`config.mk`:
```
export PLATFORM = asap7
export DESIGN_NAME = id_operand_stage_flat
export DESIGN_NICKNAME = d
export VERILOG_FILES = /design/src/rtl/id_operand_stage_pkg.sv /design/src/rtl/id_operand_stage_if.sv /design/src/rtl/id_scoreboard.sv /design/src/rtl/id_operand_stage.sv /design/src/flat_wrapper.sv
export SDC_FILE = /design/constraint.sdc
export NUM_CORES = 1
export LEC_CHECK = 0
export BUFFER_PORTS_ARGS = -buffer_cell BUFx2_ASAP7_75t_R
export CORE_AREA = 1.5 1.5 12.2 12.4
export CORNER = BC
export DETAILED_ROUTE_END_ITERATION = 12
export DIE_AREA = 0 0 13.7 13.9
export PLACE_DENSITY = 0.54
export SLEW_MARGIN = 20
export SYNTH_ARGS = -nofsm -noshare
export SYNTH_HDL_FRONTEND = slang
export SYNTH_SLANG_ARGS = --single-unit
```
`constraint.sdc`:
```
# times in ps, capacitances in fF
create_clock -name clk -period 264 [get_ports clk]
set_clock_uncertainty 20 [all_clocks]
set_input_delay 39.6 -clock clk [delete_from_list [all_inputs] [get_ports clk]]
set_output_delay 39.6 -clock clk [all_outputs]
set_load 3 [all_outputs]
```
`src/rtl/id_operand_stage_pkg.sv`:
```
// Shared constants, opcode encodings and field positions for the decode/operand-fetch stage.
package id_operand_stage_pkg;

    localparam int DW    = 12;
    localparam int AW    = 3;
    localparam int NREG  = 8;
    localparam int IMM_W = 6;

    localparam int OP_HI  = 11;
    localparam int OP_LO  = 9;
    localparam int RD_HI  = 8;
    localparam int RD_LO  = 6;
    localparam int RS1_HI = 5;
    localparam int RS1_LO = 3;
    localparam int RS2_HI = 2;
    localparam int RS2_LO = 0;

    typedef enum logic [2:0] {
        OP_NOP = 3'b000,
        OP_ADD = 3'b001,
        OP_SUB = 3'b010,
        OP_AND = 3'b011,
        OP_OR  = 3'b100,
        OP_LDI = 3'b101,
        OP_LD  = 3'b110,
        OP_ST  = 3'b111
    } opcode_t;

    typedef struct packed {
        logic uses_rs1;
        logic uses_rs2;
        logic wen;
        logic is_imm;
    } dec_t;

    function automatic dec_t decode_op(input logic [2:0] op);
        dec_t d;
        d = '{uses_rs1: 1'b0, uses_rs2: 1'b0, wen: 1'b0, is_imm: 1'b0};
        case (op)
            OP_ADD, OP_SUB, OP_AND, OP_OR: d = '{uses_rs1: 1'b1, uses_rs2: 1'b1, wen: 1'b1, is_imm: 1'b0};
            OP_LDI:                        d = '{uses_rs1: 1'b0, uses_rs2: 1'b0, wen: 1'b1, is_imm: 1'b1};
            OP_LD:                         d = '{uses_rs1: 1'b1, uses_rs2: 1'b0, wen: 1'b1, is_imm: 1'b0};
            OP_ST:                         d = '{uses_rs1: 1'b1, uses_rs2: 1'b1, wen: 1'b0, is_imm: 1'b0};
            default:                       d = '{uses_rs1: 1'b0, uses_rs2: 1'b0, wen: 1'b0, is_imm: 1'b0};
        endcase
        return d;
    endfunction

endpackage

```
`src/rtl/id_operand_stage_if.sv`:
```
// Fetch, register-file, execute and writeback signals of the operand stage.
interface id_operand_stage_if;
    import id_operand_stage_pkg::*;

    logic          in_valid;
    logic          in_ready;
    logic [DW-1:0] in_instr;
    logic          rf_read2;
    logic [AW-1:0] rf_adr2;
    logic [DW-1:0] rf_data2;
    logic          rf_read3;
    logic [AW-1:0] rf_adr3;
    logic [DW-1:0] rf_data3;
    logic          ex_valid;
    logic          ex_ready;
    logic [2:0]    ex_op;
    logic [AW-1:0] ex_rd;
    logic          ex_wen;
    logic [DW-1:0] ex_opa;
    logic [DW-1:0] ex_opb;
    logic          wb_valid;
    logic [AW-1:0] wb_adr;
    logic [NREG-1:0] sb_busy;

    modport master (
        output in_valid, in_instr, rf_data2, rf_data3, ex_ready, wb_valid, wb_adr,
        input  in_ready, rf_read2, rf_adr2, rf_read3, rf_adr3,
               ex_valid, ex_op, ex_rd, ex_wen, ex_opa, ex_opb, sb_busy
    );

    modport slave (
        input  in_valid, in_instr, rf_data2, rf_data3, ex_ready, wb_valid, wb_adr,
        output in_ready, rf_read2, rf_adr2, rf_read3, rf_adr3,
               ex_valid, ex_op, ex_rd, ex_wen, ex_opa, ex_opb, sb_busy
    );

endinterface

```
`src/rtl/id_scoreboard.sv`:
```
// Pending-write bits per register with set/clear and a three-source hazard lookup.
module id_scoreboard
    import id_operand_stage_pkg::*;
(
    input  logic            clk,
    input  logic            rst_n,
    input  logic            set_en,
    input  logic [AW-1:0]   set_adr,
    input  logic            clr_en,
    input  logic [AW-1:0]   clr_adr,
    input  logic            chk1_en,
    input  logic [AW-1:0]   chk1_adr,
    input  logic            chk2_en,
    input  logic [AW-1:0]   chk2_adr,
    input  logic            chk3_en,
    input  logic [AW-1:0]   chk3_adr,
    output logic            hazard,
    output logic [NREG-1:0] busy
);

    logic [NREG-1:0] busy_r;
    logic [NREG-1:0] set_mask_s;
    logic [NREG-1:0] clr_mask_s;

    // One-hot set/clear masks; set is OR-ed after the clear so it wins on a collision.
    always_comb begin
        set_mask_s = {NREG{1'b0}};
        clr_mask_s = {NREG{1'b0}};
        if (set_en) begin
            set_mask_s[set_adr] = 1'b1;
        end else begin
            set_mask_s = {NREG{1'b0}};
        end
        if (clr_en) begin
            clr_mask_s[clr_adr] = 1'b1;
        end else begin
            clr_mask_s = {NREG{1'b0}};
        end
    end

    // Pending bits register.
    always_ff @(posedge clk or negedge rst_n) begin
        if (!rst_n) begin
            busy_r <= {NREG{1'b0}};
        end else begin
            busy_r <= (busy_r & ~clr_mask_s) | set_mask_s;
        end
    end

    // Lookup uses the registered bits only, so a clear is seen one cycle after wb.
    assign hazard = (chk1_en && busy_r[chk1_adr]) ||
                    (chk2_en && busy_r[chk2_adr]) ||
                    (chk3_en && busy_r[chk3_adr]);
    assign busy   = busy_r;

endmodule

```
`src/rtl/id_operand_stage.sv`:
```
// Decode/operand-fetch stage: regfile read, hazard stall and the ID/EX pipeline register.
module id_operand_stage
    import id_operand_stage_pkg::*;
(
    input  logic               clk,
    input  logic               rst_n,
    id_operand_stage_if.slave  bus
);

    logic [2:0]      op_s;
    logic [AW-1:0]   rd_s;
    logic [AW-1:0]   rs1_s;
    logic [AW-1:0]   rs2_s;
    dec_t            dec_s;
    logic            read2_s;
    logic            read3_s;
    logic [DW-1:0]   opa_s;
    logic [DW-1:0]   opb_s;
    logic            stall_s;
    logic            in_ready_s;
    logic            accept_s;
    logic [NREG-1:0] sb_busy_s;

    logic            ex_valid_r;
    logic [2:0]      ex_op_r;
    logic [AW-1:0]   ex_rd_r;
    logic            ex_wen_r;
    logic [DW-1:0]   ex_opa_r;
    logic [DW-1:0]   ex_opb_r;

    assign op_s  = bus.in_instr[OP_HI:OP_LO];
    assign rd_s  = bus.in_instr[RD_HI:RD_LO];
    assign rs1_s = bus.in_instr[RS1_HI:RS1_LO];
    assign rs2_s = bus.in_instr[RS2_HI:RS2_LO];
    assign dec_s = decode_op(op_s);

    // Read enables and operand selection; unused operands are forced to zero.
    always_comb begin
        read2_s = 1'b0;
        read3_s = 1'b0;
        opa_s   = {DW{1'b0}};
        opb_s   = {DW{1'b0}};
        if (bus.in_valid) begin
            read2_s = dec_s.uses_rs1;
            read3_s = dec_s.uses_rs2;
        end else begin
            read2_s = 1'b0;
            read3_s = 1'b0;
        end
        if (dec_s.uses_rs1) begin
            opa_s = bus.rf_data2;
        end else begin
            opa_s = {DW{1'b0}};
        end
        if (dec_s.is_imm) begin
            opb_s = {{(DW-IMM_W){1'b0}}, bus.in_instr[IMM_W-1:0]};
        end else if (dec_s.uses_rs2) begin
            opb_s = bus.rf_data3;
        end else begin
            opb_s = {DW{1'b0}};
        end
    end

    id_scoreboard u_sb (
        .clk      (clk),
        .rst_n    (rst_n),
        .set_en   (accept_s && dec_s.wen),
        .set_adr  (rd_s),
        .clr_en   (bus.wb_valid),
        .clr_adr  (bus.wb_adr),
        .chk1_en  (bus.in_valid && dec_s.uses_rs1),
        .chk1_adr (rs1_s),
        .chk2_en  (bus.in_valid && dec_s.uses_rs2),
        .chk2_adr (rs2_s),
        .chk3_en  (bus.in_valid && dec_s.wen),
        .chk3_adr (rd_s),
        .hazard   (stall_s),
        .busy     (sb_busy_s)
    );

    assign in_ready_s = !stall_s && (!ex_valid_r || bus.ex_ready);
    assign accept_s   = bus.in_valid && in_ready_s;

    // ID/EX pipeline register: load on accept, drain on consume, otherwise hold.
    always_ff @(posedge clk or negedge rst_n) begin
        if (!rst_n) begin
            ex_valid_r <= 1'b0;
            ex_op_r    <= 3'b000;
            ex_rd_r    <= {AW{1'b0}};
            ex_wen_r   <= 1'b0;
            ex_opa_r   <= {DW{1'b0}};
            ex_opb_r   <= {DW{1'b0}};
        end else if (accept_s) begin
            ex_valid_r <= 1'b1;
            ex_op_r    <= op_s;
            ex_rd_r    <= rd_s;
            ex_wen_r   <= dec_s.wen;
            ex_opa_r   <= opa_s;
            ex_opb_r   <= opb_s;
        end else if (bus.ex_ready) begin
            ex_valid_r <= 1'b0;
        end else begin
            ex_valid_r <= ex_valid_r;
        end
    end

    assign bus.in_ready = in_ready_s;
    assign bus.rf_read2 = read2_s;
    assign bus.rf_adr2  = rs1_s;
    assign bus.rf_read3 = read3_s;
    assign bus.rf_adr3  = rs2_s;
    assign bus.ex_valid = ex_valid_r;
    assign bus.ex_op    = ex_op_r;
    assign bus.ex_rd    = ex_rd_r;
    assign bus.ex_wen   = ex_wen_r;
    assign bus.ex_opa   = ex_opa_r;
    assign bus.ex_opb   = ex_opb_r;
    assign bus.sb_busy  = sb_busy_s;

endmodule

```
`src/flat_wrapper.sv`:
```
// flat-port wrapper written by rule: the top's interface ports become plain ports
module id_operand_stage_flat import id_operand_stage_pkg::*;
  (clk, rst_n, bus_in_valid, bus_in_instr, bus_rf_data2, bus_rf_data3, bus_ex_ready, bus_wb_valid, bus_wb_adr, bus_in_ready, bus_rf_read2, bus_rf_adr2, bus_rf_read3, bus_rf_adr3, bus_ex_valid, bus_ex_op, bus_ex_rd, bus_ex_wen, bus_ex_opa, bus_ex_opb, bus_sb_busy);
  id_operand_stage_if bus_i ();
  input  logic clk;
  input  logic rst_n;
  input wire logic [$bits(bus_i.in_valid)-1:0] bus_in_valid;
  input wire logic [$bits(bus_i.in_instr)-1:0] bus_in_instr;
  input wire logic [$bits(bus_i.rf_data2)-1:0] bus_rf_data2;
  input wire logic [$bits(bus_i.rf_data3)-1:0] bus_rf_data3;
  input wire logic [$bits(bus_i.ex_ready)-1:0] bus_ex_ready;
  input wire logic [$bits(bus_i.wb_valid)-1:0] bus_wb_valid;
  input wire logic [$bits(bus_i.wb_adr)-1:0] bus_wb_adr;
  output wire logic [$bits(bus_i.in_ready)-1:0] bus_in_ready;
  output wire logic [$bits(bus_i.rf_read2)-1:0] bus_rf_read2;
  output wire logic [$bits(bus_i.rf_adr2)-1:0] bus_rf_adr2;
  output wire logic [$bits(bus_i.rf_read3)-1:0] bus_rf_read3;
  output wire logic [$bits(bus_i.rf_adr3)-1:0] bus_rf_adr3;
  output wire logic [$bits(bus_i.ex_valid)-1:0] bus_ex_valid;
  output wire logic [$bits(bus_i.ex_op)-1:0] bus_ex_op;
  output wire logic [$bits(bus_i.ex_rd)-1:0] bus_ex_rd;
  output wire logic [$bits(bus_i.ex_wen)-1:0] bus_ex_wen;
  output wire logic [$bits(bus_i.ex_opa)-1:0] bus_ex_opa;
  output wire logic [$bits(bus_i.ex_opb)-1:0] bus_ex_opb;
  output wire logic [$bits(bus_i.sb_busy)-1:0] bus_sb_busy;
  assign bus_i.in_valid = bus_in_valid;
  assign bus_i.in_instr = bus_in_instr;
  assign bus_i.rf_data2 = bus_rf_data2;
  assign bus_i.rf_data3 = bus_rf_data3;
  assign bus_i.ex_ready = bus_ex_ready;
  assign bus_i.wb_valid = bus_wb_valid;
  assign bus_i.wb_adr = bus_wb_adr;
  assign bus_in_ready = bus_i.in_ready;
  assign bus_rf_read2 = bus_i.rf_read2;
  assign bus_rf_adr2 = bus_i.rf_adr2;
  assign bus_rf_read3 = bus_i.rf_read3;
  assign bus_rf_adr3 = bus_i.rf_adr3;
  assign bus_ex_valid = bus_i.ex_valid;
  assign bus_ex_op = bus_i.ex_op;
  assign bus_ex_rd = bus_i.ex_rd;
  assign bus_ex_wen = bus_i.ex_wen;
  assign bus_ex_opa = bus_i.ex_opa;
  assign bus_ex_opb = bus_i.ex_opb;
  assign bus_sb_busy = bus_i.sb_busy;
  id_operand_stage u_core (.clk(clk), .rst_n(rst_n), .bus(bus_i));
endmodule
```
==> results.json, run 1 <==
{
  "status": "complete, but fails checks",
  "violations": "setup timing",
  "place_congestion": 0.511,
  "port_buffers": 92,
  "wl_per_cell_um": 1.69,
  "rsz0062_at_grt": "yes",
  "synth_cell_type_count": 26,
  "finalHoldViolCount": 0,
  "multi_input_area_um2": 14.0,
  "synth.top_cells.by_count": "INVx1 (53), DFFASRHQNx1 (40), NAND2x1 (24)",
  "numCtsBuffers": 5,
  "peakVddDrop_uv": 5680,
  "power_density_nw_per_um2": 19000,
  "crit_path_start_kind": "flop",
  "place_hpwl_um": 682,
  "initial_core_util_pct": 29.8,
  "synth_area_um2": 33.3,
  "tritoncts": "built",
  "fp.dieH_um": 13.9,
  "preCtsSetupSlack_ps": 2.65,
  "required_ps": 204,
  "max_slew_margin_pct": 57.7,
  "dr.first_iter.drc_count": 78,
  "setup-violations-final": 1,
  "end_kind": "primary output",
  "cts_buffer_depth": 2,
  "synth-warning-count": 1,
  "drv_cap": 0,
  "die_area_um2": 190,
  "grt_use_total_pct": 5.37,
  "worstHoldStart": "bus_rf_data3[2]",
  "grt_pass1_vias": 2700,
  "slowest_stage": "DFFASRHQNx1",
  "slowest_delay_ps": 52,
  "nFillCells": 602,
  "critPathMaxFanout": 3,
  "r2r-start": "u_core.u_sb.busy[1]",
  "crit_path_start": "u_core.u_sb.busy[1]",
  "leakagePower_nw": 22.6,
  "clkSlewWorstSetupHoldPaths_ps": 19,
  "ys.flop_type": "DFFASRHQNx1",
  "ios": 93,
  "seqCellArea_um2": 15.2,
  "crit_arrival_ps": 218,
  "cts_num_sinks": 40,
  "tightest_slew_ps": 135,
  "routed_wl_um": 848,
  "async_reset_ff_share_pct": 100,
  "final.setup.worst_slack_ps": -13.6,
  "seq_area_frac_synth_pct": 45.5,
  "post-route-util_pct": 43.0,
  "cp_cell_sequence": "BUFx3, NAND2x1, OA211x2, AO21x1, OAI21x1, AND4x2, BUFx6f",
  "num_rows": 39,
  "via_count": 2865,
  "crit_type": "reg -> out",
  "drive_above_1_share_pct": 45.3,
  "diodes": 0,
  "post-route-period-util_pct": 105,
  "area_growth_pct": 44.4,
  "synthCells": 243,
  "drc": 0,
  "worstSkewPairLatency_ps": 42,
  "yosysTopAreaCellShare_pct": 45.5,
  "yosysTopAreaCell": "DFFASRHQNx1",
  "hold_class": "in -> reg",
  "grt_max_degree": 41,
  "antenna_left": 0,
  "yosys-top-cells-area": "DFFASRHQNx1 (45%), AO32x1 (7.3%), INVx1 (7.0%), AOI21x1 (6.3%), NAND2x1 (6.3%)",
  "grt_first_pass_wirelength_um": 1360,
  "avgSynthCellArea_um2": 0.137,
  "dr.pass1.iters": 4,
  "cts_root_buf": "BUFx4",
  "ys_ff_latch": 40,
  "synth.most_common_cell": "INVx1",
  "grt_remaining_overflow": 0,
  "final.min_clock_period_ps": 278,
  "die_w_um": 13.7,
  "max_freq_mhz": 3600,
  "ctsHtreeMaxLevel": 2,
  "maxSlewViolCount": 0,
  "vias_per_cell": 5.71,
  "core_area_um2": 112,
  "fin_nets": 467
}
## path summary, 6_finish.rpt
path | endpoint | slack [ps] | cells after the start
setup / recovery | bus_in_ready | -14 | 7
hold / removal | u_core.bus.ex_opb[2] | 1 | 4
setup reg to reg | u_core.bus.ex_rd[0] | 6 | 9
hold reg to reg | u_core.bus.ex_opb[7] | 19 | 1
max in group asynchronous | u_core.u_sb.busy[0] | 186 | 2
min in group asynchronous | u_core.bus.ex_opa[5] | 6 | 2
## state kept, by name (all words and copies together), names as in the netlist
signal and count:
u_core.bus.ex_opa 12, u_core.bus.ex_opb 12, u_core.u_sb.busy 8, u_core.bus.ex_op 3, u_core.bus.ex_rd 3, u_core.bus.ex_valid 1
u_core.bus.ex_wen 1
## layout make-up
cell class	instances	share of cell area (%)
timing repair buffer	153	24.3
tie	40	3.63
tap	78	4.72
clock inverter	2	0.333
sequential	40	31.5
multi-input combinational	130	29.1
clock buffer	6	1.54
inverter	53	4.82
## routing by layer
layer  share of wire, %  routed length, um  up-vias  track usage (%)
M7                    0                  0        -                0
M6                    0                  0        0                0
M5                  8.0                 68        0             2.75
M4                  7.3                 62       62             1.81
M3                   49                413      164             10.9
M2                   36                305     1511             10.8
M1                    -                  -     1128                -
## repair_timing
action	in CTS	in global routing
gates resized for setup	3	0
setup endpoints to repair	1	1
setup buffers	1	0
hold buffers	39	4
endpoints found under the hold margin	30	4
## metrics by stage
stage	hold slack, ps	instances	TNS (ps)	total power (W)	cell area [um^2]
after global routing	0.112	502	-19.4	0.000955	48.1
after detailed placement	19.3	450	0	0.000755	43.9
after CTS	0.158	498	-13.8	0.000928	47.9
final	1.13	502	-13.6	0.000916	48.1
after global placement	19.0	450	0	0.000754	43.9
after floorplan	2.70	282	0	0.000611	35.1
## critical path, delay by kind of cell, from the launching register on
family | cells | cell delay, ps
AO/OA/AOI/OAI | 3 | 54
AND/OR/NAND/NOR | 2 | 35
flip-flops | 1 | 52
buffers and inverters | 2 | 33
## cell families (layout without fill, tap and decap cells)
family | after synthesis | in the layout | synth area share, %
AO/OA/AOI/OAI | 73 | 73 | 26.1
buffers and inverters | 72 | 214 | 12.4
AND/OR/NAND/NOR | 55 | 55 | 14.9
flip-flops | 40 | 40 | 45.5
XOR/XNOR | 2 | 2 | 1.01
other | 1 | 40 | 0.131
## cell usage in the layout, fill, tap and decap left out
| master | count |
|---|---|
| AND2x2 | 6 |
| AND3x1 | 3 |
| AND4x1 | 2 |
| AND4x2 | 1 |
| AO21x1 | 6 |
| AO32x1 | 21 |
| AOI21x1 | 18 |
| AOI221x1 | 6 |
| BUFx12 | 1 |
| BUFx2 | 134 |
| BUFx3 | 14 |
| BUFx4 | 5 |
| BUFx6f | 5 |
| DFFASRHQNx1 | 40 |
| INVx1 | 53 |
| INVx3 | 1 |
| INVx4 | 1 |
| NAND2x1 | 24 |
| NAND3x1 | 1 |
| NOR2x1 | 6 |
| OA211x2 | 6 |
| OA21x2 | 13 |
| OA22x2 | 1 |
| OAI21x1 | 2 |
| OR2x2 | 2 |
| OR3x1 | 9 |
| OR4x2 | 1 |
| TIEHIx1 | 40 |
| XNOR2x1 | 1 |
| XOR2x2 | 1 |
## power by group
part,internal [W],switching (W)
Clock,0.0000753,0.0000791
Combinational,0.000192,0.000226
Sequential,0.000300,0.0000436
Total,0.000568,0.000349
No activity file was read; power rests on OpenSTA's default activity.
==> run 2, diff against run 1 <==
Clock period 264 ps to 270 ps, I/O delays scaled along.
==> run 2 against run 1 <==
The flow finishes with violations (hold timing, setup timing). Clock power down 5%. Worst hold slack worse by 6.0 ps. First-iteration DRC count down 32%. Register-to-register slack better by 10 ps. Non-clock buffer count down 13. Critical path depth down 1. Combinational power down 4%. Via count down 2.0%. Global-route usage up 0.092 points. Cell count down 2.6%. Sequential power down 2%. Largest power group unchanged.
==> results.json, run 2 (same netlist as run 1, synthesis figures left out) <==
{
  "ctsHtreeMaxLevel": 2,
  "drc": 0,
  "cts_num_sinks": 40,
  "drv_cap": 0,
  "antenna_left": 0,
  "clkSlewWorstSetupHoldPaths_ps": 20,
  "power_density_nw_per_um2": 18900,
  "peakVddDrop_uv": 5880,
  "cts_root_buf": "BUFx4",
  "final_common_cell": "BUFx2",
  "post-route-util_pct": 41.9,
  "preCtsSetupSlack_ps": 3.19,
  "place_congestion": 0.512,
  "end_kind": "primary output",
  "diodes": 0,
  "fin_nets": 454,
  "place_hpwl_um": 688,
  "fin_setup_tns_ps": -2.62,
  "required_ps": 210,
  "total_power_w": 0.000886,
  "crit_path_start_kind": "flop",
  "tritoncts": "built",
  "grt_use_total_pct": 5.47,
  "via_count": 2807,
  "hold_class": "in -> async",
  "wl_per_cell_um": 1.76,
  "vias_per_cell": 5.74,
  "finalHoldViolCount": 3,
  "final.min_clock_period_ps": 273,
  "max_freq_mhz": 3670,
  "status": "complete, but fails checks",
  "drive_above_1_share_pct": 43.8,
  "core_area_um2": 112,
  "dr.pass1.iters": 3,
  "setup-violations-final": 1,
  "maxSlewViolCount": 0,
  "final_cell_mix": "BUFx2 (122), INVx1 (51), DFFASRHQNx1 (40), TIEHIx1 (40), NAND2x1 (24)",
  "numCtsBuffers": 5,
  "port_buffers": 92,
  "routed_wl_um": 860,
  "cts_buffer_depth": 2,
  "nFillCells": 611,
  "area_growth_pct": 40.9,
  "fp.dieH_um": 13.9,
  "die_area_um2": 190,
  "max_slew_margin_pct": 55.9,
  "grt_pass1_vias": 2705,
  "grt_remaining_overflow": 0,
  "ios": 93,
  "worstSkewPairLatency_ps": 43,
  "reg2reg_slack_ps": 16,
  "dpl_cell_area_um2": 43.5,
  "hold_slack_ps": -4.86,
  "final.setup.worst_slack_ps": -2.62,
  "post-route-period-util_pct": 101,
  "num_rows": 39,
  "die_w_um": 13.7,
  "initial_core_util_pct": 29.8,
  "critPathMaxFanout": 3,
  "tightest_slew_ps": 141,
  "dr.first_iter.drc_count": 53,
  "crit_type": "reg -> out",
  "rsz0062_at_grt": "yes",
  "crit_arrival_ps": 212,
  "violations": "hold timing, setup timing",
  "leakagePower_nw": 21.7,
  "grt_first_pass_wirelength_um": 1370,
  "grt_max_degree": 41,
  "final_area_um2": 47.0
}
## run 2: cell count changes in the layout (fill, tap and decap cells not counted), moves of 2 or more
cell    delta
BUFx3      +2
BUFx6f     -3
BUFx2     -12
INVx2      +2
INVx1      -2
## run 2: cell type report
type | instances | area, um^2 | area share [%]
Inverter | 53 | 2.35 | 5.00
Tap cell | 78 | 2.27 | 4.84
Clock inverter | 2 | 0.175 | 0.372
Timing Repair Buffer | 140 | 10.6 | 22.5
Sequential cell | 40 | 15.2 | 32.3
Multi-Input combinational cell | 130 | 14.0 | 29.8
Clock buffer | 6 | 0.685 | 1.46
Tie cell | 40 | 1.75 | 3.72
## run 2: final timing paths
kind                            cells past startpoint                  from                     to
worst max-delay path                                6   u_core.u_sb.busy[6]           bus_in_ready
worst min-delay path                                1                 rst_n  u_core.bus.ex_opa[10]
worst max register to register                      9   u_core.u_sb.busy[3]   u_core.bus.ex_opb[4]
worst min register to register                      1  u_core.bus.ex_opb[9]   u_core.bus.ex_opb[9]
max in group asynchronous                           1                 rst_n    u_core.u_sb.busy[3]
min in group clk                                    4       bus_rf_data3[7]   u_core.bus.ex_opb[7]
## run 2: repair_timing
| item | 4_1_cts | 5_1_grt |
|---|---|---|
| setup buffers | 4 | 0 |
| pin swaps | 3 | 0 |
| endpoints found under the hold margin | 29 | 0 |
| hold buffers | 31 | 0 |
| gates resized for setup | 2 | 1 |
| setup endpoints to repair | 1 | 1 |
## run 2: routing by layer
metal	wire length, um	vias up	track usage (%)
M1	-	1102	-
M2	314	1480	11.4
M3	414	156	11.0
M4	61	67	1.81
M5	69	2	2.46
M6	0	0	0
M7	0	-	0
## run 2: through the flow
step                hold WS, ps  std cells
floorplan                  3.60        282
global placement           18.9        446
global route            0.00409        489
finish                    -4.86        489
CTS                     0.00149        489
detailed placement         19.3        446
## run 2: power breakdown
part	leakage (nW)	internal (W)	switching, W
Sequential	4.66	0.000293	0.0000445
Combinational	16.3	0.000183	0.000219
Clock	0.663	0.0000661	0.0000803
Total	21.7	0.000542	0.000344
## run 2: worst max-delay path: stages, from the launching register on
cell	delay [ps]
DFFASRHQNx1	53
NAND2x1	8
OA211x2	25
OR3x1	25
NAND3x1	11
AND4x1	28
BUFx3	18
==> run 3, diff against run 2 <==
Settings changed: BUFFER_PORTS_ARGS -buffer_cell BUFx2_ASAP7_75t_R to -buffer_cell BUFx4_ASAP7_75t_R, CTS_CLUSTER_SIZE from default to 28, PLACE_DENSITY 0.54 to 0.62.
==> run 3 against run 2 <==
The flow finishes with violations (setup timing). Clock-buffer cell count is 1 higher. Sequential power about the same. Cell count down 1.2%.
==> results.json, run 3 (same netlist as run 1, synthesis figures left out) <==
{
  "grt_max_degree": 41,
  "num_rows": 39,
  "violations": "setup timing",
  "final.min_clock_period_ps": 270,
  "seqCellArea_um2": 15.2,
  "end_kind": "primary output",
  "dpl_cell_area_um2": 45.5,
  "crit_arrival_ps": 210,
  "maxSlewViolCount": 0,
  "cts_num_sinks": 40,
  "cts_root_buf": "BUFx4",
  "status": "complete, but fails checks",
  "grt_pass1_vias": 2648,
  "placedCellCount": 439,
  "final.setup.worst_slack_ps": -0.415,
  "fin_setup_tns_ps": -0.415,
  "port_buffers": 92,
  "rr_worst_depth": 9,
  "multi_input_area_um2": 14.0,
  "whs_path_depth": 3,
  "required_ps": 210,
  "numCtsBuffers": 5,
  "place_congestion": 0.502,
  "path_delay_family": "simple AND/OR/NAND/NOR gates",
  "final_common_cell": "BUFx4",
  "critPathMaxFanout": 3,
  "worstSkewPairLatency_ps": 42,
  "max_slew_margin_pct": 75.8,
  "post-route-period-util_pct": 100,
  "wl_per_cell_um": 1.77,
  "initial_core_util_pct": 29.8,
  "fp.dieH_um": 13.9,
  "cts_buffer_depth": 2,
  "core_area_um2": 112,
  "m4_length_um": 71,
  "drv_cap": 0,
  "worst-path-stages": 6,
  "ctsHtreeMaxLevel": 2,
  "rsz0062_at_grt": "yes",
  "drc": 0,
  "reg2reg_slack_ps": 10,
  "final_area_um2": 49.1,
  "cp.buffers_inverters": 1,
  "place_hpwl_um": 680,
  "drive_above_1_share_pct": 43.2,
  "antenna_left": 0,
  "dr.first_iter.drc_count": 63,
  "vias_per_cell": 5.73,
  "ios": 93,
  "slowest_delay_ps": 52,
  "slowest_stage": "DFFASRHQNx1",
  "nFillCells": 593,
  "dr.pass1.iters": 3,
  "area_growth_pct": 47.4,
  "hold_class": "in -> reg",
  "m2_length_um": 322,
  "crit_path_start_kind": "flop",
  "routed_wl_um": 854,
  "total_power_w": 0.000939,
  "diodes": 0,
  "peakVddDrop_uv": 5470,
  "tightest_slew_ps": 77.4,
  "grt_use_total_pct": 5.48,
  "die_w_um": 13.7,
  "finalHoldViolCount": 0,
  "tritoncts": "built",
  "grt_first_pass_wirelength_um": 1380,
  "fin_nets": 448,
  "via_count": 2769,
  "power_density_nw_per_um2": 19100,
  "max_freq_mhz": 3700,
  "crit_type": "reg -> out",
  "leakagePower_nw": 24.2,
  "grt_remaining_overflow": 0,
  "setup-violations-final": 1,
  "final_cells": 483,
  "wl_m3_um": 398,
  "preCtsSetupSlack_ps": 8.55,
  "die_area_um2": 190,
  "final_cell_mix": "BUFx4 (96), INVx1 (51), DFFASRHQNx1 (40), TIEHIx1 (40), BUFx2 (35)",
  "cp_cell_sequence": "NAND2x1, OA211x2, OR3x1, NAND3x1, AND4x2, BUFx6f",
  "clkSlewWorstSetupHoldPaths_ps": 18
}
==> run 3: where the power goes <==
part,switching (W),internal (W),total [W]
logic,0.000218,0.000232,0.000450
clock network,0.0000750,0.0000760,0.000151
registers,0.0000451,0.000293,0.000338
total,0.000338,0.000601,0.000939
==> run 3: timing repair <==
| item | CTS | global route |
|---|---|---|
| setup endpoints to repair | 1 | 3 |
| resized for setup | 4 | 2 |
| hold buffers | 32 | 2 |
| endpoints found under the hold margin | 67 | 2 |
| pin swaps | 3 | 1 |
| setup buffers | 2 | 0 |
==> run 3: through the flow <==
stage                     utilization (%)  hold WS [ps]
after global placement               40.6          19.2
final                                43.9          1.31
after floorplan                         -          3.60
after global routing                 43.9          1.48
after detailed placement             40.6          19.6
after CTS                            43.7         0.434
==> run 3: worst min-delay path, delay by kind of cell <==
family | cells | cell delay [ps]
buf+inv | 1 | 18
compound gates | 2 | 16
==> run 3: final timing paths <==
kind	from	to
setup reg to reg	u_core.u_sb.busy[3]	u_core.bus.ex_opb[2]
min in group asynchronous	rst_n	u_core.bus.ex_rd[1]
hold / removal	bus_in_instr[3]	u_core.bus.ex_opb[3]
setup / recovery	u_core.u_sb.busy[7]	bus_in_ready
max in group asynchronous	rst_n	u_core.bus.ex_rd[2]
hold reg to reg	u_core.bus.ex_opb[7]	u_core.bus.ex_opb[7]
==> run 3: cell type report <==
class	instances	share of cell area, %
clock buffers	7	1.66
inverters	53	4.78
tie cells	40	3.56
flip-flops and latches	40	30.9
repair buffers	134	25.8
clock inverters	1	0.148
multi-input cells	130	28.5
well taps	78	4.63
==> run 3: metal layers <==
layer  up-vias  global-route usage (%)
M7           -                       0
M6           0                       0
M5           2                    2.58
M4          57                    2.17
M3         172                    10.5
M2        1448                    11.7
M1        1090                       -
